## src/rtl/led_pkg.sv

```systemverilog
// Shared sizes and types for the LED PWM driver.
// The duty-step helper exists only when LED_PWM_FADE_EN is defined.
package led_pkg;
  localparam int LED_COUNT = 12;
  localparam int DUTY_W    = 4;
  localparam int PWM_STEPS = 16;

  typedef logic [DUTY_W:1]    duty_t;
  typedef logic [LED_COUNT:1] led_vec_t;

`ifdef LED_PWM_FADE_EN
  // Move one duty level toward the target, never overshooting it.
  function automatic duty_t step_toward(input duty_t cur, input duty_t tgt);
    if (cur < tgt)
      return duty_t'(cur + duty_t'(1));
    else if (cur > tgt)
      return duty_t'(cur - duty_t'(1));
    else
      return cur;
  endfunction
`endif
endpackage

```

## src/rtl/led_pwm_timebase.sv

```systemverilog
// PWM timebase: a prescaler that produces a step tick, and a 4-bit step counter
// whose 15->0 wrap marks the PWM period boundary.
module led_pwm_timebase
  import led_pkg::*;
#(
  parameter int PRESCALE = 16
) (
  input  logic          clk,
  input  logic          reset_n,
  output logic          tick,
  output logic          boundary,
  output logic [DUTY_W:1] pwm_cnt
);

  localparam int PW = (PRESCALE > 1) ? $clog2(PRESCALE) : 1;

  duty_t pwm_cnt_reg;

  generate
    if (PRESCALE == 1) begin : g_no_prescale
      assign tick = 1'b1;
    end else begin : g_prescale
      logic [PW-1:0] presc_reg;

      assign tick = (presc_reg == PW'(PRESCALE - 1));

      always_ff @(posedge clk or negedge reset_n) begin
        if (!reset_n)
          presc_reg <= '0;
        else if (tick)
          presc_reg <= '0;
        else
          presc_reg <= presc_reg + PW'(1);
      end
    end
  endgenerate

  always_ff @(posedge clk or negedge reset_n) begin
    if (!reset_n)
      pwm_cnt_reg <= '0;
    else if (tick)
      pwm_cnt_reg <= pwm_cnt_reg + duty_t'(1);
  end

  assign pwm_cnt  = pwm_cnt_reg;
  assign boundary = tick && (pwm_cnt_reg == duty_t'(PWM_STEPS - 1));

endmodule

```

## src/rtl/led_pwm_driver.sv

```systemverilog
// 12-LED PWM driver with double-buffered enable/duty values applied at period boundaries.
// Define LED_PWM_FADE_EN to ramp active duties by one level per period instead of jumping.
module led_pwm_driver
  import led_pkg::*;
#(
  parameter int PRESCALE = 16,
  parameter int SPLIT    = 6
) (
  input  logic                 clk,
  input  logic                 reset_n,
  input  logic                 load,
  input  logic [LED_COUNT:1]   vec_in,
  input  logic [DUTY_W:1]      duty1,
  input  logic [DUTY_W:1]      duty2,
  output logic [LED_COUNT:1]   led,
  output logic                 period_start,
  output logic                 pending
);

  logic     tick;
  logic     boundary;
  duty_t    pwm_cnt;

  led_vec_t shadow_vec_reg, act_vec_reg, led_reg;
  duty_t    shadow_d1_reg, shadow_d2_reg, act_d1_reg, act_d2_reg;
  logic     pending_reg, period_start_reg;

  led_vec_t tgt_vec, led_next;
  duty_t    tgt_d1, tgt_d2, next_d1, next_d2;
  logic     apply_now, settled;

  led_pwm_timebase #(.PRESCALE(PRESCALE)) u_timebase (
    .clk      (clk),
    .reset_n  (reset_n),
    .tick     (tick),
    .boundary (boundary),
    .pwm_cnt  (pwm_cnt)
  );

  // A load coinciding with the boundary bypasses the shadow and targets the inputs directly.
  assign tgt_vec   = load ? vec_in : shadow_vec_reg;
  assign tgt_d1    = load ? duty1  : shadow_d1_reg;
  assign tgt_d2    = load ? duty2  : shadow_d2_reg;
  assign apply_now = tick && boundary && (load || pending_reg);

`ifdef LED_PWM_FADE_EN
  assign next_d1 = step_toward(act_d1_reg, tgt_d1);
  assign next_d2 = step_toward(act_d2_reg, tgt_d2);
  assign settled = (next_d1 == tgt_d1) && (next_d2 == tgt_d2);
`else
  assign next_d1 = tgt_d1;
  assign next_d2 = tgt_d2;
  assign settled = 1'b1;
`endif

  always_ff @(posedge clk or negedge reset_n) begin
    if (!reset_n) begin
      shadow_vec_reg   <= '0;
      shadow_d1_reg    <= '0;
      shadow_d2_reg    <= '0;
      act_vec_reg      <= '0;
      act_d1_reg       <= '0;
      act_d2_reg       <= '0;
      pending_reg      <= 1'b0;
      period_start_reg <= 1'b0;
      led_reg          <= '0;
    end else begin
      period_start_reg <= boundary;
      led_reg          <= led_next;
      if (load) begin
        shadow_vec_reg <= vec_in;
        shadow_d1_reg  <= duty1;
        shadow_d2_reg  <= duty2;
      end
      if (apply_now) begin
        act_vec_reg <= tgt_vec;
        act_d1_reg  <= next_d1;
        act_d2_reg  <= next_d2;
        pending_reg <= !settled;
      end else if (load) begin
        pending_reg <= 1'b1;
      end
    end
  end

  genvar gi;
  generate
    for (gi = 1; gi <= LED_COUNT; gi++) begin : g_led
      if (gi <= SPLIT) begin : g_ch1
        assign led_next[gi] = act_vec_reg[gi] && (pwm_cnt < act_d1_reg);
      end else begin : g_ch2
        assign led_next[gi] = act_vec_reg[gi] && (pwm_cnt < act_d2_reg);
      end
    end
  endgenerate

  assign led          = led_reg;
  assign period_start = period_start_reg;
  assign pending      = pending_reg;

endmodule

```

## config.mk

```make
export PLATFORM = asap7
export DESIGN_NAME = led_pwm_driver
export DESIGN_NICKNAME = d
export VERILOG_FILES = /design/src/rtl/led_pkg.sv /design/src/rtl/led_pwm_timebase.sv /design/src/rtl/led_pwm_driver.sv
export SDC_FILE = /design/constraint.sdc
export NUM_CORES = 1
export LEC_CHECK = 0
export BUFFER_PORTS_ARGS = -buffer_cell BUFx2_ASAP7_75t_R
export CAP_MARGIN = 15
export CORE_MARGIN = 1
export CORE_UTILIZATION = 50
export CORNER = TC
export DETAILED_ROUTE_END_ITERATION = 6
export HOLD_SLACK_MARGIN = 10.0
export PLACE_DENSITY_LB_ADDON = 0.12
export SETUP_SLACK_MARGIN = 20.0
export SLEW_MARGIN = 10
export SYNTH_ARGS = -nofsm -noshare
export SYNTH_HDL_FRONTEND = slang
export SYNTH_HIERARCHICAL = 1
export SYNTH_MINIMUM_KEEP_SIZE = 0
export SYNTH_SLANG_ARGS = --single-unit
```

## constraint.sdc

```tcl
# times in ps, capacitances in fF
create_clock -name clk -period 1020 [get_ports clk]
set_input_delay 153 -clock clk [delete_from_list [all_inputs] [get_ports clk]]
set_output_delay 153 -clock clk [all_outputs]
set_load 1 [all_outputs]
```

Word-level counts from Yosys, hierarchy flattened

Index checks and enable logic that the tools add are counted.
W data, S select, Z words.

Memories: 0
ROM bits: 0
Logic and storage cells: 40
Flip-flop bits (word level): 62
RAM bits: 0
Input port bits: 23
Output and inout port bits: 14
Bits in latches: 0

$add $sub $neg: 2
Divide/modulo/power cells: 0
Eq/ne operators: 2
Magnitude comparators: 2
Multiply operators: 0
Shift operators: 0
Reduce and logical (&&, ||, !) cells: 17
Bitwise logic cells: 0
Muxes and demuxes: 6

Operator list:

| operator              | count |
|---|---|
| $logic_and A1 B1 Y1   | 15 |
| $mux W12              | 1 |
| $mux W4               | 3 |
| $add A4 B1 Y4 const B | 2 |
| $eq A4 B4 Y1 const B  | 2 |
| $lt A4 B4 Y1          | 2 |
| $mux W1               | 2 |
| $reduce_bool A2 Y1    | 1 |
| $logic_or A1 B1 Y1    | 1 |

Depth between registers and ports, before layout

Gate-level depths: netlist of the first run.

Word-level depth: 5
Mapped depth: 8
Depth with buffers taken out: 7

By module

Netlist of the first run, hierarchy kept.

By module, submodules not included:

| module           | area an instance (um2) | seq. area each (um2) | instances | cells an instance |
|---|---|---|---|---|
| led_pwm_driver   | 32.411                 | 20.470               | 1         | 187 |
| led_pwm_timebase | 5.016                  | 3.033                | 1         | 28 |

Worst setup path after synthesis of the first run

OpenSTA, ideal clock, no wires.

Path kind: reg-to-reg
Start: register u_timebase.g_prescale.presc_reg[0]
End: register act_d1_reg[3]
Data arrival time: 325.5 ps
Cell stages (with the launch flop): 9
Setup time: 8.4 ps
Path buffers: 1
Setup slack: 686.1 ps
Clock period less this slack: 333.9 ps
Path through: DFFASRHQNx1 > OR4x2 > OR4x2 > NOR2x1 > NAND2x1 > AOI21x1 > BUFx6f > NOR2x1 > AO21x2

Cells in the longest elaborated chain, start to end: 4

RTL lines:

| element                          | line                   | text |
|---|---|---|
| start, declared                  | led_pwm_timebase.sv:23 | `logic [PW-1:0] presc_reg;` |
| start signal, assigned           | led_pwm_timebase.sv:33 | `presc_reg <= presc_reg + PW'(1);` |
| $eq A4 B4 Y1                     | led_pwm_timebase.sv:25 | `assign tick = (presc_reg == PW'(PRESCALE - 1));` |
| $logic_and A1 B1 Y1              | led_pwm_timebase.sv:46 | `assign boundary = tick && (pwm_cnt_reg == duty_t'(PWM_STEPS - 1));` |
| named net boundary               | led_pwm_driver.sv:21   | `logic boundary;` |
| $logic_and A1 B1 Y1 (2 in a row) | led_pwm_driver.sv:44   | `assign apply_now = tick && boundary && (load \|\| pending_reg);` |
| end signal, assigned             | led_pwm_driver.sv:77   | `act_d1_reg <= next_d1;` |
| end, declared                    | led_pwm_driver.sv:25   | `duty_t shadow_d1_reg, shadow_d2_reg, act_d1_reg, act_d2_reg;` |

The timed path passes the listed nets, and every way through them passes these cells.
A chain may end at the register's enable or synchronous reset.

Worst setup path in the final report of the first run

Start: register u_timebase.g_prescale.presc_reg[0]
End: register act_d1_reg[2]

The elaborated chain is that of the path after synthesis.

==> metrics, run 1 <==
power density cells 2775 mW/mm^2; status finished, final reports clean; cell chosen for the clock root BUFx2; cts hold-fix bufs 0; placed cells 365; wl on M2 203 microns; Slew headroom 65.32%; grt ovf 0; DIE AREA 113.4 sq um; dpl hpwl 373.8 microns; synthesized area per cell 0.1741 sq um; DRT Pass-1 Iters 2; RR Startpoint u_timebase/g_prescale.presc_reg[0]$_DFF_PN0_; # nets final 339; CTS sink count 62; Tcrit/Tclk final 36.49%; drt initial violations 34; Remaining DRCs 0; Final Non-Filler Cells 380; Worst-Skew Late Latency 59 ps; Fmax achieved 2687 MHz; first-pass GRT wire length 881 microns; FF-to-FF End act_d1_reg[2]$_DFFE_PN0P_; Synth area leader DFFASRHQNx1; CTS tree built; M4 wire len 45 microns; Total GRT Usage 6.199%; Setup Viol. Count Final 0; Worst Reg2Reg Path Length in Cells 7; largest net degree at the start of global routing 63; Worst setup EP type register; post-synthesis cell area 37.43 sq um; hold_ws 55.94 ps; Setup TNS 0 ps; Final min period 372.2 ps; crit path kind register to register; post-synthesis sequential area ratio 62.80%; layout cell share with drive strength beyond 1 32.08%; critical path arrival 412 ps; clk slew on worst S/H paths 29 ps; Worst-Margin Slew 111.0 ps; origin of the worst setup path u_timebase/g_prescale.presc_reg[0]$_DFF_PN0_; Via Count 2095; Final Hold Fails 0; cts bufs inserted 9; Post-CTS Setup Repair Bufs 0; height of the die 10.65 microns; Routed WL 534 microns; Yosys top cell area share 62.80%; Ys Warns 33; core area 71.86 sq um; chip width 10.65 microns; RSZ-0062 raised after global routing no; Slew Viols, Final 0; flops & latches, synth 62; R2R Setup Slk 648 ps; # H-tree levels 3; vias in the first global route 2033; PostCTS Resize Cnt 0; leakage 0.02926 uW; HP Class register to register; Rows 31; # Max-Cap Violations 0; Startpoint Class register; Critical Path RT 1060 ps; clock buffer depth 2; IO Port Bufs 36; Initial Util 52.08%; Worst VDD drop 0.7938 mV; # IOs 37; wire per inst 1.405 microns; n_diodes 0; fill cell count 387; GPL Wtd Cong 0.5174; Layout area overhead 21.97%; routed vias/inst 5.513; Worst Path Max Fanout 34; dominant cells by area after synthesis DFFASRHQNx1 63%, NOR2x1 7.7%, OA21x2 6.0%; Clock Skew 5.729 ps; synth unique cells 26; Routed Antenna Nets 0; Syn Inst Count 215; M3 wire length 258 microns; worst setup path end act_d1_reg[2]$_DFFE_PN0P_
## metal layers
layer / global-route usage (%) / part of all wire (%)
M4: 2.380 / 8.4
M2: 13.07 / 38
M5: 3.338 / 4.9
M3: 11.91 / 48
M6: 0 / 0
M7: 0 / 0
## report_power, final
| part | switching [uW] | total [uW] | internal, uW |
|---|---|---|---|
| clock | 22.4 | 45.9 | 23.5 |
| combinational | 8.03 | 15.3 | 7.26 |
| sequential | 2.31 | 65.4 | 63.1 |
| total | 32.8 | 127 | 93.9 |
## layout by cell type (no fill, tap or decap)
cell         count
DFFASRHQNx1     62
TIEHIx1         62
BUFx2           45
NOR2x1          33
OA21x2          22
NAND2x1         21
INVx1           19
AO21x1          12
AO21x2          10
AND2x2           3
OR2x2            3
MAJx2            2
BUFx10           2
BUFx8            2
OAI21x1          2
OR3x1            2
XOR2x2           2
OR4x2            2
XNOR2x2          2
INVx6            1
OA22x2           1
OA222x2          1
OA211x2          1
AO22x1           1
AOI21x1          1
BUFx12f          1
BUFx3            1
XNOR2x1          1
BUFx16f          1
## per-stage QoR
| stage | worst slack (ps) | utilization (%) | area [sq um] | total power, uW |
|---|---|---|---|---|
| after detailed placement | 658.2 | 60.74 | 43.65 | 81.97 |
| after floorplan | 686.1 | - | 40.05 | 77.47 |
| after global placement | 662.3 | 60.74 | 43.65 | 81.74 |
| after global routing | 640.5 | 63.52 | 45.65 | 130.6 |
| final | 647.9 | 63.52 | 45.65 | 126.7 |
| after CTS | 654.8 | 62.71 | 45.07 | 127.0 |
## critical path: stages (launching register included)
cell and delay [ps]:
DFFASRHQNx1 81, OR4x2 61, OR4x2 54, NOR2x1 18
NAND2x1 17, AOI21x1 15, BUFx3 55, AO21x2 39
## logic make-up (layout without fill, tap and decap cells)
logic type,count (synthesis),after routing,share of synthesized area (%)
compound gates,51,51,13.99
other cells,2,62,0.2337
xor+xnor,5,5,2.182
simple gates,64,64,15.11
flops,62,62,62.80
fa+ha+maj,2,2,0.7012
buf+inv,29,72,4.986
## Yosys cell counts (all sizes together)
cell,n
DFFASRHQN,62
NOR2,33
AO21,22
OA21,22
NAND2,21
INV,20
BUF,9
AND2,3
OR2,3
XNOR2,3
MAJ,2
OAI21,2
OR3,2
OR4,2
TIEHI,2
XOR2,2
AO22,1
AOI21,1
OA211,1
OA222,1
OA22,1
## worst min-delay path by stage
| stage | start | to | slack (ps) | cells past startpoint |
|---|---|---|---|---|
| floorplan | u_timebase/g_prescale.presc_reg[0]$_DFF_PN0_ | u_timebase/g_prescale.presc_reg[0]$_DFF_PN0_ | 56 | 0 |
| global placement | u_timebase/g_prescale.presc_reg[0]$_DFF_PN0_ | u_timebase/g_prescale.presc_reg[0]$_DFF_PN0_ | 58 | 0 |
| detailed placement | u_timebase/g_prescale.presc_reg[0]$_DFF_PN0_ | u_timebase/g_prescale.presc_reg[0]$_DFF_PN0_ | 59 | 0 |
| CTS | act_vec_reg[6]$_DFFE_PN0P_ | led[7]$_DFF_PN0_ | 56 | 1 |
| global route | act_vec_reg[6]$_DFFE_PN0P_ | led[7]$_DFF_PN0_ | 58 | 1 |
| finish | act_vec_reg[6]$_DFFE_PN0P_ | led[7]$_DFF_PN0_ | 56 | 1 |
## area by class of cell
cell class	count	area [sq um]	share of cell area, %
timing repair buffer	39	3.295	7.218
tap	62	1.808	3.960
sequential	62	23.50	51.49
inverter	20	0.9477	2.076
clock buffer	13	1.414	3.098
tie	62	2.712	5.941
multi-input combinational	122	11.97	26.22
Power figures use the tool's default switching activity.
==> inputs of run 2 (changes only) <==
==> constraint.sdc (replaced) <==
# times in ps, capacitances in fF
create_clock -name clk -period 360 [get_ports clk]
set_input_delay 54 -clock clk [delete_from_list [all_inputs] [get_ports clk]]
set_output_delay 54 -clock clk [all_outputs]
set_load 1 [all_outputs]
==> run 2 against run 1 <==
Against the previous run: power grew to 2.9 times the previous value; sequential share of layout area is 1.6 points lower; sequential power grew to 2.8 times the previous value; count of clock-buffer cells in the layout is 1 higher; largest cell class unchanged.
==> metrics, run 2 (same netlist as run 1, synthesis figures left out) <==
dpl hpwl 360.8 microns; post-place setup slack 30.76 ps; Startpoint Class register; IO Port Bufs 36; Int Pwr 269.7 uW; WP depth 8; largest stage delay on the critical path 76 ps; Worst Path Buf+Inv 1; wire per inst 1.319 microns; Layout area overhead 25.83%; Switching Share 27.13%; drt initial violations 52; Final min period 330.1 ps; leading cell types in the layout, fill and taps excluded 66 x BUFx2, 62 x DFFASRHQNx1, 62 x TIEHIx1, 33 x NOR2x1, 22 x OA21x2; Final Hold Fails 0; Clock Skew 5.648 ps; Total GRT Usage 6.402%; clk slew on worst S/H paths 31 ps; Routed WL 533 microns; # Max-Cap Violations 0; sequential share of power 50.1%; placed cells 367; Worst-Skew Late Latency 62 ps; status finished, final reports clean; Rows 31; Tcrit/Tclk final 91.70%; core area 71.86 sq um; clock buffer depth 2; chip width 10.65 microns; Clk pwr share 37.8%; Slew headroom 36.26%; Final Non-Filler Cells 404; crit path kind register to register; first-pass GRT wire length 912 microns; CTS tree built; Worst Reg2Reg Path Length in Cells 8; height of the die 10.65 microns; DIE AREA 113.4 sq um; # nets final 360; switching pwr 100.4 uW; Setup TNS 0 ps; crit-path cells OR4x2 -> OR4x2 -> NOR2x1 -> NAND2x1 -> AOI21x1 -> BUFx10 -> NOR2x1 -> AO21x2; Post-DP Area 43.89 sq um; GPL Wtd Cong 0.5097; combinational power share 12.2%; critical path arrival 387 ps; Initial Util 52.08%; # H-tree levels 3; Fmax achieved 3029 MHz; routed vias/inst 5.431; Worst Path Max Fanout 34; n_diodes 0; Routed Antenna Nets 0; cts bufs inserted 9; Remaining DRCs 0; vias in the first global route 2113; power density cells 7860 mW/mm^2; critical path's top delay family simple AND/OR/NAND/NOR gates; largest net degree at the start of global routing 63; DRT Pass-1 Iters 4; CTS sink count 62; RSZ-0062 raised after global routing yes; Worst-Margin Slew 204.0 ps; grt ovf 0; slowest CP cell DFFASRHQNx1; cell chosen for the clock root BUFx2; # IOs 37; layout cell share with drive strength beyond 1 36.84%; Setup Viol. Count Final 0; fill cell count 392; leakage 0.03077 uW; most common cell after layout, fill and taps aside BUFx2; Worst VDD drop 2.623 mV; final setup margin 29.87 ps; Critical Path RT 417 ps; worst hold path depth 3; Slew Viols, Final 0; HP Class input port to register; final instance area 47.09 sq um; Worst setup EP type register; Via Count 2194
-- run 2: stage by stage --
step / utilization [%] / total power (uW) / hold slack, ps
5_1_grt: 65.53 / 382.6 / 19.57
2_1_floorplan: - / 219.5 / 32.84
3_5_place_dp: 61.07 / 232.3 / 60.94
3_3_place_gp: 61.07 / 231.7 / 60.75
6_report: 65.53 / 370.1 / 25.64
4_1_cts: 63.91 / 369.0 / 10.28
-- run 2: power groups by stage --
stage	combinational (uW)	clock [uW]	sequential, uW
floorplan	29.5	0	190
finish	45.0	140	185
global placement	41.0	0	191
detailed placement	41.5	0	191
global route	48.0	149	186
CTS	42.7	141	185
-- run 2: final cells by class --
class	count	area, sq um	area share (%)
Clock buffer	14	1.458	3.096
Inverter	20	0.9477	2.012
Clock inverter	2	0.1458	0.3096
Tie cell	62	2.712	5.759
Sequential cell	62	23.50	49.91
Timing Repair Buffer	60	4.549	9.659
Tap cell	62	1.808	3.839
Multi-Input combinational cell	122	11.97	25.42
-- run 2: final timing paths --
| check | start | end | slack (ps) |
|---|---|---|---|
| max | u_timebase/g_prescale.presc_reg[1]$_DFF_PN0_ | act_vec_reg[7]$_DFFE_PN0P_ | 30 |
| min | duty1[2] | shadow_d1_reg[1]$_DFF_PN0_ | 26 |
| max reg2reg | u_timebase/g_prescale.presc_reg[1]$_DFF_PN0_ | act_vec_reg[7]$_DFFE_PN0P_ | 30 |
| min reg2reg | u_timebase/pwm_cnt[4]$_DFFE_PN0P_ | period_start$_DFF_PN0_ | 53 |
| max in group asynchronous | reset_n | u_timebase/pwm_cnt[2]$_DFFE_PN0P_ | 273 |
| min in group asynchronous | reset_n | shadow_vec_reg[0]$_DFF_PN0_ | 27 |
-- run 2: per-layer routing --
layer | global-route usage [%] | wire, microns | up-vias | share of wire [%]
M1 | - | - | 862 | -
M2 | 13.76 | 210 | 1206 | 39
M3 | 11.77 | 249 | 97 | 47
M4 | 2.633 | 44 | 29 | 8.3
M5 | 3.676 | 28 | 0 | 5.3
M6 | 0 | 0 | 0 | 0
M7 | 0 | 0 | - | 0
-- run 2: repair_timing --
| item | in CTS | in global routing |
|---|---|---|
| setup buffers | 0 | 1 |
| hold buffers | 6 | 14 |
| endpoints found under the setup margin | 0 | 17 |
| hold endpoints to repair | 6 | 14 |
| resized for setup | 0 | 2 |
-- run 2: worst min-delay path, stage by stage --
cell    delay (ps)
BUFx2           15
BUFx2           17
AO21x1          21
==> inputs of run 3 (changes only) <==
--- a/config.mk
+++ b/config.mk
@@ -10,9 +10,11 @@
 export CORE_MARGIN = 1
 export CORE_UTILIZATION = 50
 export CORNER = TC
+export CTS_CLUSTER_SIZE = 25
 export DETAILED_ROUTE_END_ITERATION = 6
 export HOLD_SLACK_MARGIN = 10.0
 export PLACE_DENSITY_LB_ADDON = 0.12
+export RECOVER_POWER = 25
 export SETUP_SLACK_MARGIN = 20.0
 export SLEW_MARGIN = 10
 export SYNTH_ARGS = -nofsm -noshare
==> run 3 against run 2 <==
Against the previous run: critical path type unchanged; worst hold slack improved by 0.13 ps; sequential power about the same; non-clock buffer count is the same; final cell count did not move; power about the same; count of clock-buffer cells in the layout is the same; critical endpoint unchanged; via count is 1.0% lower.
==> metrics, run 3 (same netlist as run 1, synthesis figures left out) <==
status finished, final reports clean; wl on M2 206 microns; Fmax achieved 3031 MHz; clk slew on worst S/H paths 31 ps; Final Hold Fails 0; power density cells 7862 mW/mm^2; Critical Path RT 416 ps; Layout area overhead 25.79%; Slew Viols, Final 0; drt initial violations 56; critical path's top delay family simple AND/OR/NAND/NOR gates; leakage 0.03073 uW; hold_ws 25.77 ps; DIE AREA 113.4 sq um; final setup margin 30.08 ps; most common cell after layout, fill and taps aside BUFx2; post-place setup slack 30.76 ps; IO Port Bufs 36; height of the die 10.65 microns; critical path arrival 386 ps; # IOs 37; crit-path cells OR4x2 -> OR4x2 -> NOR2x1 -> NAND2x1 -> AOI21x1 -> BUFx10 -> NOR2x1 -> AO21x2; # Max-Cap Violations 0; # nets final 360; core area 71.86 sq um; DRT Pass-1 Iters 4; Worst-Margin Slew 271.1 ps; layout cell share with drive strength beyond 1 36.84%; vias in the first global route 2113; largest stage delay on the critical path 76 ps; GPL Wtd Cong 0.5097; Rows 31; HP Class input port to register; CTS sink count 62; Final min period 329.9 ps; R2R Setup Slk 30 ps; grt ovf 0; Via Count 2171; n_diodes 0; RSZ-0062 raised after global routing yes; cell chosen for the clock root BUFx2; slowest CP cell DFFASRHQNx1; Routed Antenna Nets 0; Clock Skew 5.642 ps; Initial Util 52.08%; CTS tree built; cts bufs inserted 9; Worst Path Buf+Inv 1; wire per inst 1.309 microns; clock buffer depth 2; largest net degree at the start of global routing 63; Design Power 370.1 uW; Slew headroom 15.28%; Tcrit/Tclk final 91.64%; Remaining DRCs 0; crit path kind register to register; # H-tree levels 3; Worst VDD drop 2.623 mV; Worst Path Max Fanout 34; fill cell count 393; Worst setup EP type register; Setup TNS 0 ps; Setup Viol. Count Final 0; Worst-Skew Late Latency 62 ps; routed vias/inst 5.374; Startpoint Class register; chip width 10.65 microns; leading cell types in the layout, fill and taps excluded 67 x BUFx2, 62 x DFFASRHQNx1, 62 x TIEHIx1, 33 x NOR2x1, 22 x OA21x2; Total GRT Usage 6.402%; Routed WL 529 microns; M3 wire length 249 microns; first-pass GRT wire length 912 microns; M4 wire len 44 microns; dpl hpwl 360.8 microns
[run 3: stage by stage]
step           utilization (%)  cell area, sq um  std cells
2_1_floorplan                -             40.05        275
3_3_place_gp             61.07             43.89        367
3_5_place_dp             61.07             43.89        367
4_1_cts                  63.91             45.93        389
5_1_grt                  65.51             47.08        404
6_report                 65.51             47.08        404
[run 3: layout make-up]
type | instances | area, sq um | share of cell area (%)
flip-flops and latches | 62 | 23.50 | 49.92
multi-input cells | 122 | 11.97 | 25.43
clock inverters | 2 | 0.1458 | 0.3097
clock buffers | 14 | 1.458 | 3.097
repair buffers | 60 | 4.534 | 9.631
inverters | 20 | 0.9477 | 2.013
tie cells | 62 | 2.712 | 5.760
well taps | 62 | 1.808 | 3.840
[run 3: final timing paths]
path | start | endpoint | depth (start not counted)
max | u_timebase/g_prescale.presc_reg[1]$_DFF_PN0_ | act_vec_reg[7]$_DFFE_PN0P_ | 8
min | duty1[2] | shadow_d1_reg[1]$_DFF_PN0_ | 3
max reg2reg | u_timebase/g_prescale.presc_reg[1]$_DFF_PN0_ | act_vec_reg[7]$_DFFE_PN0P_ | 8
min reg2reg | u_timebase/pwm_cnt[4]$_DFFE_PN0P_ | period_start$_DFF_PN0_ | 1
max in group asynchronous | reset_n | u_timebase/pwm_cnt[2]$_DFFE_PN0P_ | 2
min in group asynchronous | reset_n | shadow_vec_reg[0]$_DFF_PN0_ | 2
[run 3: per-layer routing]
layer,vias to the layer above,track usage [%],part of all wire [%]
M1,862,-,-
M7,-,0,0
M5,0,3.676,5.5
M6,0,0,0
M4,30,2.633,8.3
M3,91,11.77,47
M2,1188,13.76,39
[run 3: timing repair]
action	in CTS	in global routing
hold endpoints to repair	6	14
setup buffers	0	1
hold buffers	6	14
resized for setup	0	2
endpoints found under the setup margin	0	17
[run 3: report_power, final]
group	total [uW]	internal (uW)	switching, uW
sequential	186	179	6.55
combinational	44.9	21.7	23.1
clock	140	69.0	70.7
total	370	270	100
[run 3: worst min-delay path: cells and delay by family]
family / cells / cell delay (ps)
buffers and inverters: 2 / 31
AOI/OAI and AO/OA: 1 / 21
